`src/rtl/johnson_pkg.sv`:
```
// ---------------------------------------------------------------------------
// johnson_pkg
// Shared types and pure helper functions for the Johnson / ring counter.
//
// Contents:
//   JC_MAX_W          widest counter the helpers support
//   jc_mode_t         JC_JOHNSON (twisted ring, 2*W states) / JC_RING (W states)
//   jc_word_t         JC_MAX_W-bit carrier for counter values
//   jc_reset_pattern  first state of the sequence for a given mode
//   jc_is_legal       membership test for the sequence of a given mode
//   jc_step           one forward or reverse step of a given mode
//
// Packages cannot be parameterised, so the helpers take the live counter
// width as an argument and work on a JC_MAX_W-bit word whose bits at and
// above the width are ignored on input and returned as zero.
// ---------------------------------------------------------------------------
package johnson_pkg;

  localparam int JC_MAX_W = 32;

  typedef enum logic {
    JC_JOHNSON = 1'b0,
    JC_RING    = 1'b1
  } jc_mode_t;

  typedef logic [JC_MAX_W-1:0] jc_word_t;

  // Johnson sequences start at all zeros, ring sequences at {0..0,1}.
  function automatic jc_word_t jc_reset_pattern(input jc_mode_t mode);
    jc_word_t res;
    res    = '0;
    res[0] = (mode == JC_RING);
    return res;
  endfunction

  // Johnson: the value is a single run of ones anchored at one end, i.e. at
  // most one boundary between adjacent bits. Ring: exactly one bit set.
  function automatic logic jc_is_legal(input jc_word_t value,
                                       input jc_mode_t mode,
                                       input int       width);
    int edges;
    int ones;
    edges = 0;
    ones  = 0;
    for (int i = 0; i < JC_MAX_W - 1; i++) begin
      if ((i < width - 1) && (value[i] != value[i+1])) edges++;
    end
    for (int i = 0; i < JC_MAX_W; i++) begin
      if ((i < width) && value[i]) ones++;
    end
    return (mode == JC_JOHNSON) ? (edges <= 1) : (ones == 1);
  endfunction

  // Forward shifts towards the MSB, reverse towards the LSB. The bit fed in
  // at the far end is inverted for Johnson and passed straight for ring.
  function automatic jc_word_t jc_step(input jc_word_t value,
                                       input jc_mode_t mode,
                                       input logic     dir,
                                       input int       width);
    jc_word_t fwd;
    jc_word_t rev;
    logic     msb;
    logic     lsb;
    fwd = '0;
    rev = '0;
    msb = 1'b0;
    lsb = value[0];
    for (int i = 0; i < JC_MAX_W; i++) begin
      if (i == width - 1) msb = value[i];
    end
    for (int i = 1; i < JC_MAX_W; i++) begin
      if (i < width) fwd[i] = value[i-1];
    end
    fwd[0] = (mode == JC_JOHNSON) ? ~msb : msb;
    for (int i = 0; i < JC_MAX_W - 1; i++) begin
      if (i < width - 1) rev[i] = value[i+1];
    end
    for (int i = 0; i < JC_MAX_W; i++) begin
      if (i == width - 1) rev[i] = (mode == JC_JOHNSON) ? ~lsb : lsb;
    end
    return dir ? rev : fwd;
  endfunction

endpackage

```
`src/rtl/jc_phase_decode.sv`:
```
// ---------------------------------------------------------------------------
// jc_phase_decode
// Purely combinational decode of a counter value into its step index.
//
// Parameters:
//   WIDTH    counter width (>= 2)
//   PHASE_W  width of the step index
// Ports:
//   i_value  in   WIDTH    counter register value
//   i_mode   in   1        sequence mode the value belongs to
//   o_phase  out  PHASE_W  step index (meaningless for an illegal value)
//
// Johnson: the rising half of the sequence has MSB=0 and its index equals the
// number of ones; the falling half has MSB=1 and is counted back from 2*W.
// Ring: index of the set bit.
// ---------------------------------------------------------------------------
module jc_phase_decode
  import johnson_pkg::*;
#(
  parameter int WIDTH   = 4,
  parameter int PHASE_W = $clog2(2 * WIDTH)
) (
  input  logic [WIDTH-1:0]   i_value,
  input  jc_mode_t           i_mode,
  output logic [PHASE_W-1:0] o_phase
);

  logic [WIDTH-1:0] w_bit_idx_valid;

  // Per-bit flags kept separate so the popcount/priority loop stays tidy.
  genvar gi;
  generate
    for (gi = 0; gi < WIDTH; gi++) begin : g_bits
      assign w_bit_idx_valid[gi] = i_value[gi];
    end
  endgenerate

  always_comb begin
    int pc;
    int idx;
    pc  = 0;
    idx = 0;
    for (int i = 0; i < WIDTH; i++) begin
      if (w_bit_idx_valid[i]) begin
        pc  = pc + 1;
        idx = i;
      end
    end
    o_phase = '0;
    if (i_mode == JC_JOHNSON) begin
      o_phase = i_value[WIDTH-1] ? PHASE_W'(2 * WIDTH - pc) : PHASE_W'(pc);
    end else begin
      o_phase = PHASE_W'(idx);
    end
  end

endmodule

```
`src/rtl/johnson_counter_n.sv`:
```
// ---------------------------------------------------------------------------
// johnson_counter_n
// WIDTH-bit Johnson (twisted ring) or one-hot ring sequence generator with
// enable, direction, parallel load and self-correction of illegal states.
//
// Parameters:
//   WIDTH     counter width, 2 .. johnson_pkg::JC_MAX_W
//   PHASE_W   step index width, derived from WIDTH; leave at its default
// Ports:
//   clk       in   1        rising-edge clock
//   rst       in   1        synchronous active-high reset
//   en        in   1        advance one step this cycle
//   dir       in   1        0 = forward, 1 = reverse
//   mode      in   1        0 = Johnson, 1 = ring
//   load      in   1        load load_val this cycle
//   load_val  in   WIDTH    parallel load value
//   out       out  WIDTH    counter register
//   phase     out  PHASE_W  step index of out under the registered mode
//   wrap      out  1        registered pulse on a step across the sequence end
//   err       out  1        registered pulse when an illegal value is corrected
//
// Per edge, highest priority first: reset, load, mode change, correction of
// an illegal value, enabled step, hold. A loaded value is never checked on
// the edge that loads it; if illegal it is corrected on the following edge.
// ---------------------------------------------------------------------------
module johnson_counter_n
  import johnson_pkg::*;
#(
  parameter int WIDTH   = 4,
  parameter int PHASE_W = $clog2(2 * WIDTH)
) (
  input  logic               clk,
  input  logic               rst,
  input  logic               en,
  input  logic               dir,
  input  logic               mode,
  input  logic               load,
  input  logic [WIDTH-1:0]   load_val,
  output logic [WIDTH-1:0]   out,
  output logic [PHASE_W-1:0] phase,
  output logic               wrap,
  output logic               err
);

  logic [WIDTH-1:0]   r_out;
  jc_mode_t           r_mode;
  logic               r_wrap;
  logic               r_err;

  jc_mode_t           w_mode_in;
  jc_word_t           w_out_ext;
  logic               w_legal;
  logic [WIDTH-1:0]   w_step_val;
  logic [WIDTH-1:0]   w_rp_in;
  logic [WIDTH-1:0]   w_rp_cur;
  logic [PHASE_W-1:0] w_phase;
  logic [PHASE_W-1:0] w_last_phase;
  logic               w_wrap_hit;

  assign w_mode_in = jc_mode_t'(mode);

  // Zero-extend the register to the helper word width one bit at a time so
  // no out-of-range select of r_out is ever elaborated.
  genvar gi;
  generate
    for (gi = 0; gi < JC_MAX_W; gi++) begin : g_ext
      if (gi < WIDTH) begin : g_live
        assign w_out_ext[gi] = r_out[gi];
      end else begin : g_pad
        assign w_out_ext[gi] = 1'b0;
      end
    end
  endgenerate

  assign w_legal    = jc_is_legal(w_out_ext, r_mode, WIDTH);
  assign w_step_val = WIDTH'(jc_step(w_out_ext, r_mode, dir, WIDTH));
  assign w_rp_in    = WIDTH'(jc_reset_pattern(w_mode_in));
  assign w_rp_cur   = WIDTH'(jc_reset_pattern(r_mode));

  jc_phase_decode #(
    .WIDTH   (WIDTH),
    .PHASE_W (PHASE_W)
  ) u_phase (
    .i_value (r_out),
    .i_mode  (r_mode),
    .o_phase (w_phase)
  );

  // A step wraps when it leaves the last index going forward or index 0
  // going backward. Only consulted in the step branch, where out is legal.
  assign w_last_phase = (r_mode == JC_JOHNSON) ? PHASE_W'(2 * WIDTH - 1)
                                               : PHASE_W'(WIDTH - 1);
  assign w_wrap_hit   = dir ? (w_phase == '0) : (w_phase == w_last_phase);

  always_ff @(posedge clk) begin
    if (rst) begin
      r_out  <= '0;
      r_mode <= JC_JOHNSON;
      r_wrap <= 1'b0;
      r_err  <= 1'b0;
    end else begin
      r_wrap <= 1'b0;
      r_err  <= 1'b0;
      if (load) begin
        r_out <= load_val;
      end else if (w_mode_in != r_mode) begin
        r_out  <= w_rp_in;
        r_mode <= w_mode_in;
      end else if (!w_legal) begin
        r_out <= w_rp_cur;
        r_err <= 1'b1;
      end else if (en) begin
        r_out  <= w_step_val;
        r_wrap <= w_wrap_hit;
      end
    end
  end

  assign out   = r_out;
  assign phase = w_phase;
  assign wrap  = r_wrap;
  assign err   = r_err;

endmodule

```
`config.mk`:
```
export PLATFORM = asap7
export DESIGN_NAME = johnson_counter_n
export DESIGN_NICKNAME = d
export VERILOG_FILES = /design/src/rtl/johnson_pkg.sv /design/src/rtl/jc_phase_decode.sv /design/src/rtl/johnson_counter_n.sv
export SDC_FILE = /design/constraint.sdc
export NUM_CORES = 1
export LEC_CHECK = 0
export ABC_AREA = 1
export ABC_CLOCK_PERIOD_IN_PS = 430
export BUFFER_PORTS_ARGS = -buffer_cell BUFx3_ASAP7_75t_R
export CORE_MARGIN = 0.5
export CORE_UTILIZATION = 45
export CORNER = BC
export CTS_CLUSTER_SIZE = 20
export DETAILED_ROUTE_END_ITERATION = 8
export HOLD_SLACK_MARGIN = 8.0
export PLACE_DENSITY_LB_ADDON = 0.2
export SYNTH_ARGS = -nofsm -noshare
export SYNTH_HDL_FRONTEND = slang
export SYNTH_HIERARCHICAL = 1
export SYNTH_MINIMUM_KEEP_SIZE = 0
export SYNTH_SLANG_ARGS = --single-unit
export TNS_END_PERCENT = 20
```
`constraint.sdc`:
```
# times in ps, capacitances in fF
create_clock -name clk -period 430 [get_ports clk]
set_input_delay 86 -clock clk [delete_from_list [all_inputs] [get_ports clk]]
set_output_delay 86 -clock clk [all_outputs]
set_load 1 [all_outputs]
```
==> results.json, run 1 <==
{
  "postSynthAreaPerCell_um2": 0.115,
  "area_growth_pct": 16.9,
  "max-vdd-ir-drop_mv": 2.16,
  "wire_per_inst_um": 1.18,
  "critical_path.startpoint_type": "flip-flop",
  "initialDrtViolationCount": 10,
  "ys.warnings.count": 33,
  "gp_routability_congestion": 0.492,
  "yosysSeqAreaShare_pct": 15.2,
  "fp.coreArea_um2": 29.2,
  "timing_max_transition_violations_final": 0,
  "finalSetupViolCount": 0,
  "die_area_um2": 41.7,
  "critPathRequiredTime_ps": 344,
  "layout.nets": 144,
  "synth-main-ff-cell": "DFFHQNx1",
  "synth_seq_cells": 7,
  "finalWirelength_um": 205,
  "cts_max_path_buffers": 2,
  "postCtsResizedCells": 0,
  "cellPowerDensity_nw_per_um2": 7740,
  "max_freq_ghz": 3.34,
  "timing_worst_slew_pin_value_ps": 66.4,
  "start_util_pct": 45.9,
  "std_cell_rows": 20,
  "num-fill-cells": 180,
  "run_status": "complete, no violations",
  "antenna_cells_inserted": 0,
  "maxSlewHeadroom_pct": 79.3,
  "horiz_die_dim_um": 6.46,
  "hold_viol": 0,
  "port_buffers": 18,
  "cts.htree.levels": 1,
  "num_io_pins": 19,
  "p_leak_nw": 9.24,
  "area.sequential_um2": 2.04,
  "cts_bufs_inserted": 3,
  "max_clock_skew_ps": 1.25,
  "min-delay-path-class": "input pin to flip-flop",
  "fin_cells": 173,
  "hold_path_startpoint": "load_val[1]",
  "cp-startpoint": "out[2]",
  "gr-usage-all-layers_pct": 6.87,
  "critPathCaptureType": "primary output",
  "route.detailed.vias_per_inst": 5.23,
  "utilization_pct": 53.7,
  "period_needed_ps": 300,
  "r2r-start": "out[1]",
  "clk-insertion-delay-late_ps": 27,
  "drtAntennaViolNets": 0,
  "cts.sinks": 7,
  "critical_path.max_fanout": 7,
  "holdBufCountCts": 0,
  "yosysTopAreaCellShare_pct": 15.2,
  "syn_inst": 117,
  "number_of_buffers_inserted_by_post_cts_setup_repair": 0,
  "via_count_of_the_first_global_routing_pass": 918,
  "detailed_place_hpwl_um": 182,
  "dp.cells": 169,
  "drc": 0,
  "netlist.top_cell.by_area": "DFFHQNx1",
  "rsz0062_at_grt": "no",
  "fp.dieH_um": 6.46,
  "postSynthNetCount": 127,
  "cap_violations": 0,
  "fin_tns_setup_ps": 0,
  "routed-via-count": 905,
  "global_route_wire_length_before_repair_um": 372,
  "dominant_cells_by_area_after_synthesis": "DFFHQNx1, NOR2x1, OAI21x1",
  "drive_above_1_share_pct": 38.3,
  "final_cell_mix": "INVx1, BUFx3, NOR2x1, OAI21x1",
  "cts_tree": "built",
  "multiInputGateArea_um2": 9.49,
  "syn_area_um2": 13.4,
  "fin_crit_sh_pct": 69.7,
  "grt-ovfl-total": 0,
  "length_of_the_first_detailed_routing_pass_in_iterations": 2,
  "synth.distinct_cells": 23,
  "clk_root_buf": "BUFx2",
  "path_clk_slew_ps": 11,
  "worstSetupPathType": "flip-flop to primary output",
  "largest_net_degree_at_the_start_of_global_routing": 10,
  "timing.critical_path.arrival_ps": 214,
  "asyncSetResetFlopFracSynth_pct": 0
}
[cells in the mapped netlist, types with 2 or more instances]
| cell | count |
|---|---|
| DFFHQNx1 | 7 |
| OAI21x1 | 9 |
| INVx2 | 4 |
| BUFx6f | 4 |
| XNOR2x1 | 3 |
| NOR3x1 | 2 |
| AOI22x1 | 4 |
| AOI21x1 | 8 |
| XOR2x2 | 4 |
| NAND2x2 | 3 |
| AO21x1 | 8 |
| XNOR2x2 | 3 |
| INVx1 | 18 |
| NOR2x2 | 6 |
| NAND2x1 | 6 |
| OA21x2 | 8 |
| NOR2x1 | 13 |
| AND3x1 | 2 |
[state kept, by name, indices dropped and copies added, names as in the netlist]
| name | flops |
|---|---|
| r_mode | 1 |
| out | 4 |
| err | 1 |
| wrap | 1 |
[where the power goes]
part	leakage, nW	internal [W]	switching (W)
clock	0.174	0.0000122	0.00000919
combinational	7.93	0.0000310	0.0000368
sequential	1.13	0.0000272	0.00000467
total	9.24	0.0000704	0.0000507
[final cells by class]
cell class | count | area share [%]
Clock buffer | 4 | 1.86
Inverter | 23 | 6.98
Multi-Input combinational cell | 81 | 60.6
Sequential cell | 7 | 13.0
Tap cell | 40 | 7.45
Timing Repair Buffer | 18 | 10.1
[cells by family after synthesis]
family / count (synthesis) / share of synthesized area [%]
AND/OR/NAND/NOR: 33 / 26.8
AO/OA/AOI/OAI: 37 / 30.5
XOR/XNOR: 11 / 13.6
buffers and inverters: 29 / 13.9
flip-flops: 7 / 15.2
[path summary, 6_finish.rpt]
path | end | slack [ps] | depth (start not counted)
setup reg to reg | wrap | 184 | 9
hold / removal | out[1] | 72 | 3
hold reg to reg | out[3] | 82 | 3
setup / recovery | phase[0] | 130 | 6
[worst max-delay path, cell delays in order, from the launching register on]
cell and delay [ps]:
DFFHQNx1 59, INVx1 38, XOR2x1 31, OAI21x1 14, NOR3x1 15, NOR2x2 12
BUFx3 14
[per-layer routing]
metal / track usage (%) / wire length [um] / up-vias
M1: - / - / 393
M2: 14.6 / 83 / 474
M3: 14.5 / 108 / 24
M4: 2.41 / 8 / 14
M5: 1.85 / 5 / 0
M6: 0 / 0 / 0
M7: 0 / 0 / -
[metrics by stage]
step / cell area, um^2 / hold slack, ps / total power, W / setup WS, ps
6_report: 15.7 / 72.0 / 0.000121 / 130
4_1_cts: 15.7 / 72.0 / 0.000122 / 129
3_5_place_dp: 15.4 / 83.0 / 0.000101 / 161
3_3_place_gp: 15.4 / 81.5 / 0.000100 / 163
2_1_floorplan: 13.4 / 69.9 / 0.0000924 / 199
5_1_grt: 15.7 / 71.6 / 0.000126 / 121
(Power assumes the default switching activity.)
==> inputs of run 2 (changes only) <==
--- a/config.mk
+++ b/config.mk
@@ -6,7 +6,7 @@
 export NUM_CORES = 1
 export LEC_CHECK = 0
 export ABC_AREA = 1
-export ABC_CLOCK_PERIOD_IN_PS = 430
+export ABC_CLOCK_PERIOD_IN_PS = 291
 export BUFFER_PORTS_ARGS = -buffer_cell BUFx3_ASAP7_75t_R
 export CORE_MARGIN = 0.5
 export CORE_UTILIZATION = 45
==> constraint.sdc (replaced) <==
# times in ps, capacitances in fF
create_clock -name clk -period 291 [get_ports clk]
set_input_delay 58.2 -clock clk [delete_from_list [all_inputs] [get_ports clk]]
set_output_delay 58.2 -clock clk [all_outputs]
set_load 1 [all_outputs]
==> results.json, run 2 (synthesis gave the netlist of run 1 again) <==
{
  "cts.sinks": 7,
  "largest_net_degree_at_the_start_of_global_routing": 10,
  "routed-via-count": 963,
  "total_power_w": 0.000182,
  "holdBufCountCts": 0,
  "layout_commonest_cell": "BUFx3",
  "fin_tns_setup_ps": 0,
  "seqPwrFrac_pct": 24.0,
  "cts_tree": "built",
  "max_freq_ghz": 3.88,
  "die_area_um2": 41.7,
  "clk_root_buf": "BUFx2",
  "critical_path.startpoint_type": "flip-flop",
  "grt_most_used_layer": "M3",
  "area_growth_pct": 18.8,
  "use_m2_pct": 14.7,
  "postPlaceCellArea_um2": 15.6,
  "critPathRequiredTime_ps": 233,
  "drc": 0,
  "drtAntennaViolNets": 0,
  "horiz_die_dim_um": 6.46,
  "detailed_place_hpwl_um": 193,
  "cap_violations": 0,
  "maxSlewHeadroom_pct": 80.9,
  "antenna_cells_inserted": 0,
  "setup_ws_ps": 33.2,
  "cts_max_path_buffers": 2,
  "cts.htree.levels": 1,
  "timing_max_transition_violations_final": 0,
  "share_comb_of_total_power_pct": 57.8,
  "power.switching_w": 0.0000770,
  "grt_use_m3_pct": 15.5,
  "timing_worst_slew_pin_value_ps": 61.1,
  "fp.coreArea_um2": 29.2,
  "fp.dieH_um": 6.46,
  "global_route.usage.m4_pct": 1.50,
  "critical_path.max_fanout": 6,
  "gp_routability_congestion": 0.489,
  "pre_cts_setup_slack_ps": 55.3,
  "via_count_of_the_first_global_routing_pass": 949,
  "finalSetupViolCount": 0,
  "rsz0062_at_grt": "no",
  "gr-usage-all-layers_pct": 7.14,
  "std_cell_rows": 20,
  "grt-ovfl-total": 0,
  "wire_per_inst_um": 1.26,
  "global_route_wire_length_before_repair_um": 377,
  "finalWirelength_um": 222,
  "cts_bufs_inserted": 3,
  "run_status": "complete, no violations",
  "sw_frac_of_total_pct": 42.2,
  "drive_above_1_share_pct": 39.7,
  "fin_crit_sh_pct": 88.6,
  "clk-insertion-delay-late_ps": 28,
  "max-vdd-ir-drop_mv": 3.69,
  "start_util_pct": 45.9,
  "clkPwrFrac_pct": 18.2,
  "length_of_the_first_detailed_routing_pass_in_iterations": 2,
  "number_of_buffers_inserted_by_post_cts_setup_repair": 0,
  "p_int_w": 0.000105,
  "route.detailed.vias_per_inst": 5.47,
  "postCtsResizedCells": 0,
  "max_clock_skew_ps": 1.30,
  "initialDrtViolationCount": 3,
  "port_buffers": 18,
  "path_clk_slew_ps": 12,
  "hold_viol": 0,
  "timing.critical_path.arrival_ps": 200,
  "min-delay-path-class": "input pin to flip-flop",
  "layout.nets": 147,
  "stdcell_area_um2": 15.9,
  "p_leak_nw": 9.56,
  "num-fill-cells": 185,
  "final_cell_mix": "BUFx3, INVx1, NOR2x1, OAI21x1",
  "critPathCaptureType": "primary output",
  "period_needed_ps": 258,
  "worstSetupPathType": "flip-flop to primary output",
  "cellPowerDensity_nw_per_um2": 11500,
  "largest_reg_flops": 4,
  "num_io_pins": 19
}
[run 2: stage by stage]
step	std cells	util, %	hold slack [ps]
after floorplan	117	-	62.4
after global placement	172	53.6	64.5
after detailed placement	172	53.6	64.8
after CTS	176	54.6	43.6
after global routing	176	54.6	43.7
final	176	54.6	44.0
[run 2: path summary, 6_finish.rpt]
path	depth (start not counted)	endpoint	from	slack (ps)
max	6	phase[1]	out[0]	33
min reg2reg	3	out[1]	out[1]	65
max reg2reg	9	wrap	out[0]	62
min	3	out[1]	load_val[1]	44
[run 2: cell type report]
type	instances	area, um^2	share of cell area, %
multi-input cells	81	9.49	59.6
well taps	40	1.17	7.33
inverters	23	1.09	6.87
clock buffers	4	0.292	1.83
flip-flops and latches	7	2.04	12.8
repair buffers	21	1.84	11.5
[run 2: worst max-delay path: stages (launching register included)]
cell and delay (ps):
DFFHQNx1 56, INVx1 28, INVx1 21, OA21x2 21, OA21x2 19, NOR2x2 10
BUFx3 15
[run 2: layer usage]
metal  wire, um  vias to the layer above
M4            8                       15
M3          119                       38
M6            0                        0
M7            0                        -
M2           87                      511
M5            7                        0
M1            -                      399
[run 2: power groups by stage]
stage / clock (W) / sequential (W) / combinational [W]
2_1_floorplan: 0 / 0.0000432 / 0.0000933
3_3_place_gp: 0 / 0.0000448 / 0.000105
5_1_grt: 0.0000347 / 0.0000439 / 0.000110
6_report: 0.0000332 / 0.0000438 / 0.000105
4_1_cts: 0.0000336 / 0.0000438 / 0.000106
3_5_place_dp: 0 / 0.0000449 / 0.000106
==> inputs of run 3 (changes only) <==
--- a/config.mk
+++ b/config.mk
@@ -6,7 +6,7 @@
 export NUM_CORES = 1
 export LEC_CHECK = 0
 export ABC_AREA = 1
-export ABC_CLOCK_PERIOD_IN_PS = 291
+export ABC_CLOCK_PERIOD_IN_PS = 300
 export BUFFER_PORTS_ARGS = -buffer_cell BUFx3_ASAP7_75t_R
 export CORE_MARGIN = 0.5
 export CORE_UTILIZATION = 45
==> constraint.sdc (replaced) <==
# times in ps, capacitances in fF
create_clock -name clk -period 300 [get_ports clk]
set_input_delay 60 -clock clk [delete_from_list [all_inputs] [get_ports clk]]
set_output_delay 60 -clock clk [all_outputs]
set_load 1 [all_outputs]
==> results.json, run 3 (synthesis gave the netlist of run 1 again) <==
{
  "max_freq_ghz": 3.66,
  "hold_ws_ps": 46.1,
  "largest_reg_flops": 4,
  "drc": 0,
  "cts_max_path_buffers": 2,
  "wirelength_m2_um": 90,
  "timing.critical_path.arrival_ps": 213,
  "period_needed_ps": 273,
  "antenna_cells_inserted": 0,
  "rsz0062_at_grt": "no",
  "gr-usage-all-layers_pct": 7.42,
  "die_area_um2": 41.7,
  "critPathRequiredTime_ps": 240,
  "global_route_wire_length_before_repair_um": 391,
  "timing_max_transition_violations_final": 0,
  "worst_setup_path_endpoint": "phase[0]",
  "max_clock_skew_ps": 1.07,
  "holdBufCountCts": 0,
  "finalWirelength_um": 224,
  "cts_bufs_inserted": 3,
  "max-vdd-ir-drop_mv": 3.98,
  "port_buffers": 18,
  "crit-reg2reg-capture": "wrap",
  "p_leak_nw": 9.44,
  "num_io_pins": 19,
  "drtAntennaViolNets": 0,
  "r2r-start": "out[2]",
  "number_of_buffers_inserted_by_post_cts_setup_repair": 0,
  "cap_violations": 0,
  "std_cell_rows": 20,
  "cellPowerDensity_nw_per_um2": 11100,
  "detailroute.wirelength.m4_um": 9,
  "layout.nets": 146,
  "layout_commonest_cell": "BUFx3",
  "min-delay-path-class": "input pin to flip-flop",
  "start_util_pct": 45.9,
  "critPathCaptureType": "primary output",
  "cp-startpoint": "out[2]",
  "utilization_pct": 54.3,
  "horiz_die_dim_um": 6.46,
  "clk_root_buf": "BUFx2",
  "maxSlewHeadroom_pct": 79.8,
  "final_cell_mix": "BUFx3, INVx1, NOR2x1, OAI21x1",
  "fp.coreArea_um2": 29.2,
  "largest_net_degree_at_the_start_of_global_routing": 10,
  "fin_crit_sh_pct": 91.0,
  "via_count_of_the_first_global_routing_pass": 926,
  "detailed_place_hpwl_um": 197,
  "length_of_the_first_detailed_routing_pass_in_iterations": 2,
  "run_status": "complete, no violations",
  "wire_per_inst_um": 1.28,
  "route.detailed.vias_per_inst": 5.35,
  "gp_routability_congestion": 0.496,
  "grt-ovfl-total": 0,
  "area_growth_pct": 18.2,
  "hold_path_startpoint": "load_val[1]",
  "cts_tree": "built",
  "finalSetupViolCount": 0,
  "drive_above_1_share_pct": 39.3,
  "fp.dieH_um": 6.46,
  "postCtsResizedCells": 0,
  "worst-r2r-setup-slack_ps": 61,
  "wl_m3_um": 117,
  "initialDrtViolationCount": 16,
  "critical_path.startpoint_type": "flip-flop",
  "timing_worst_slew_pin_value_ps": 64.5,
  "fin_tns_setup_ps": 0,
  "critical_path.max_fanout": 7,
  "worstSetupPathType": "flip-flop to primary output",
  "cts.htree.levels": 1,
  "path_clk_slew_ps": 12,
  "clk-insertion-delay-late_ps": 28,
  "routed-via-count": 936,
  "hold_viol": 0,
  "cts.sinks": 7,
  "r2r_cells": 9
}
run 3: cell types whose count changed in the layout (fill, tap and decap cells not counted):
| cell | before | now |
|---|---|---|
| BUFx3 | 21 | 20 |
run 3: routing by layer:
layer	vias up	GRT usage, %	part of all wire [%]
M1	401	-	-
M2	489	16.6	40
M6	0	0	0
M7	-	0	0
M3	32	15.4	52
M4	14	1.60	4.0
M5	0	2.68	3.1
run 3: worst min path at each step:
stage | endpoint | slack (ps) | cells past startpoint
CTS | out[1] | 46 | 3
global route | out[1] | 45 | 3
detailed placement | out[1] | 65 | 3
floorplan | out[1] | 64 | 2
finish | out[1] | 46 | 3
global placement | out[1] | 65 | 3
run 3: final cells by class:
cell class,count,area [um^2]
flip-flops and latches,7,2.04
fillers,177,13.3
clock buffers,4,0.292
multi-input cells,81,9.49
repair buffers,20,1.75
inverters,23,1.09
well taps,40,1.17
run 3: critical path, stage by stage, from the launching register on:
cell and delay [ps]:
DFFHQNx1 59, INVx1 38, XOR2x1 31, OAI21x1 14
NOR3x1 15, NOR2x2 12, BUFx3 14
run 3: stage by stage:
stage	area, um^2	power, W	setup WS (ps)	cells
after floorplan	13.4	0.000132	78.2	117
after global placement	15.5	0.000145	59.3	171
after detailed placement	15.5	0.000146	54.9	171
after CTS	15.8	0.000178	25.4	175
after global routing	15.8	0.000183	16.3	175
final	15.8	0.000176	26.9	175
run 3: power by group:
part | internal (W) | switching [W] | total, W
clock network | 0.0000176 | 0.0000141 | 0.0000317
registers | 0.0000390 | 0.00000448 | 0.0000435
logic | 0.0000452 | 0.0000557 | 0.000101
total | 0.000102 | 0.0000743 | 0.000176
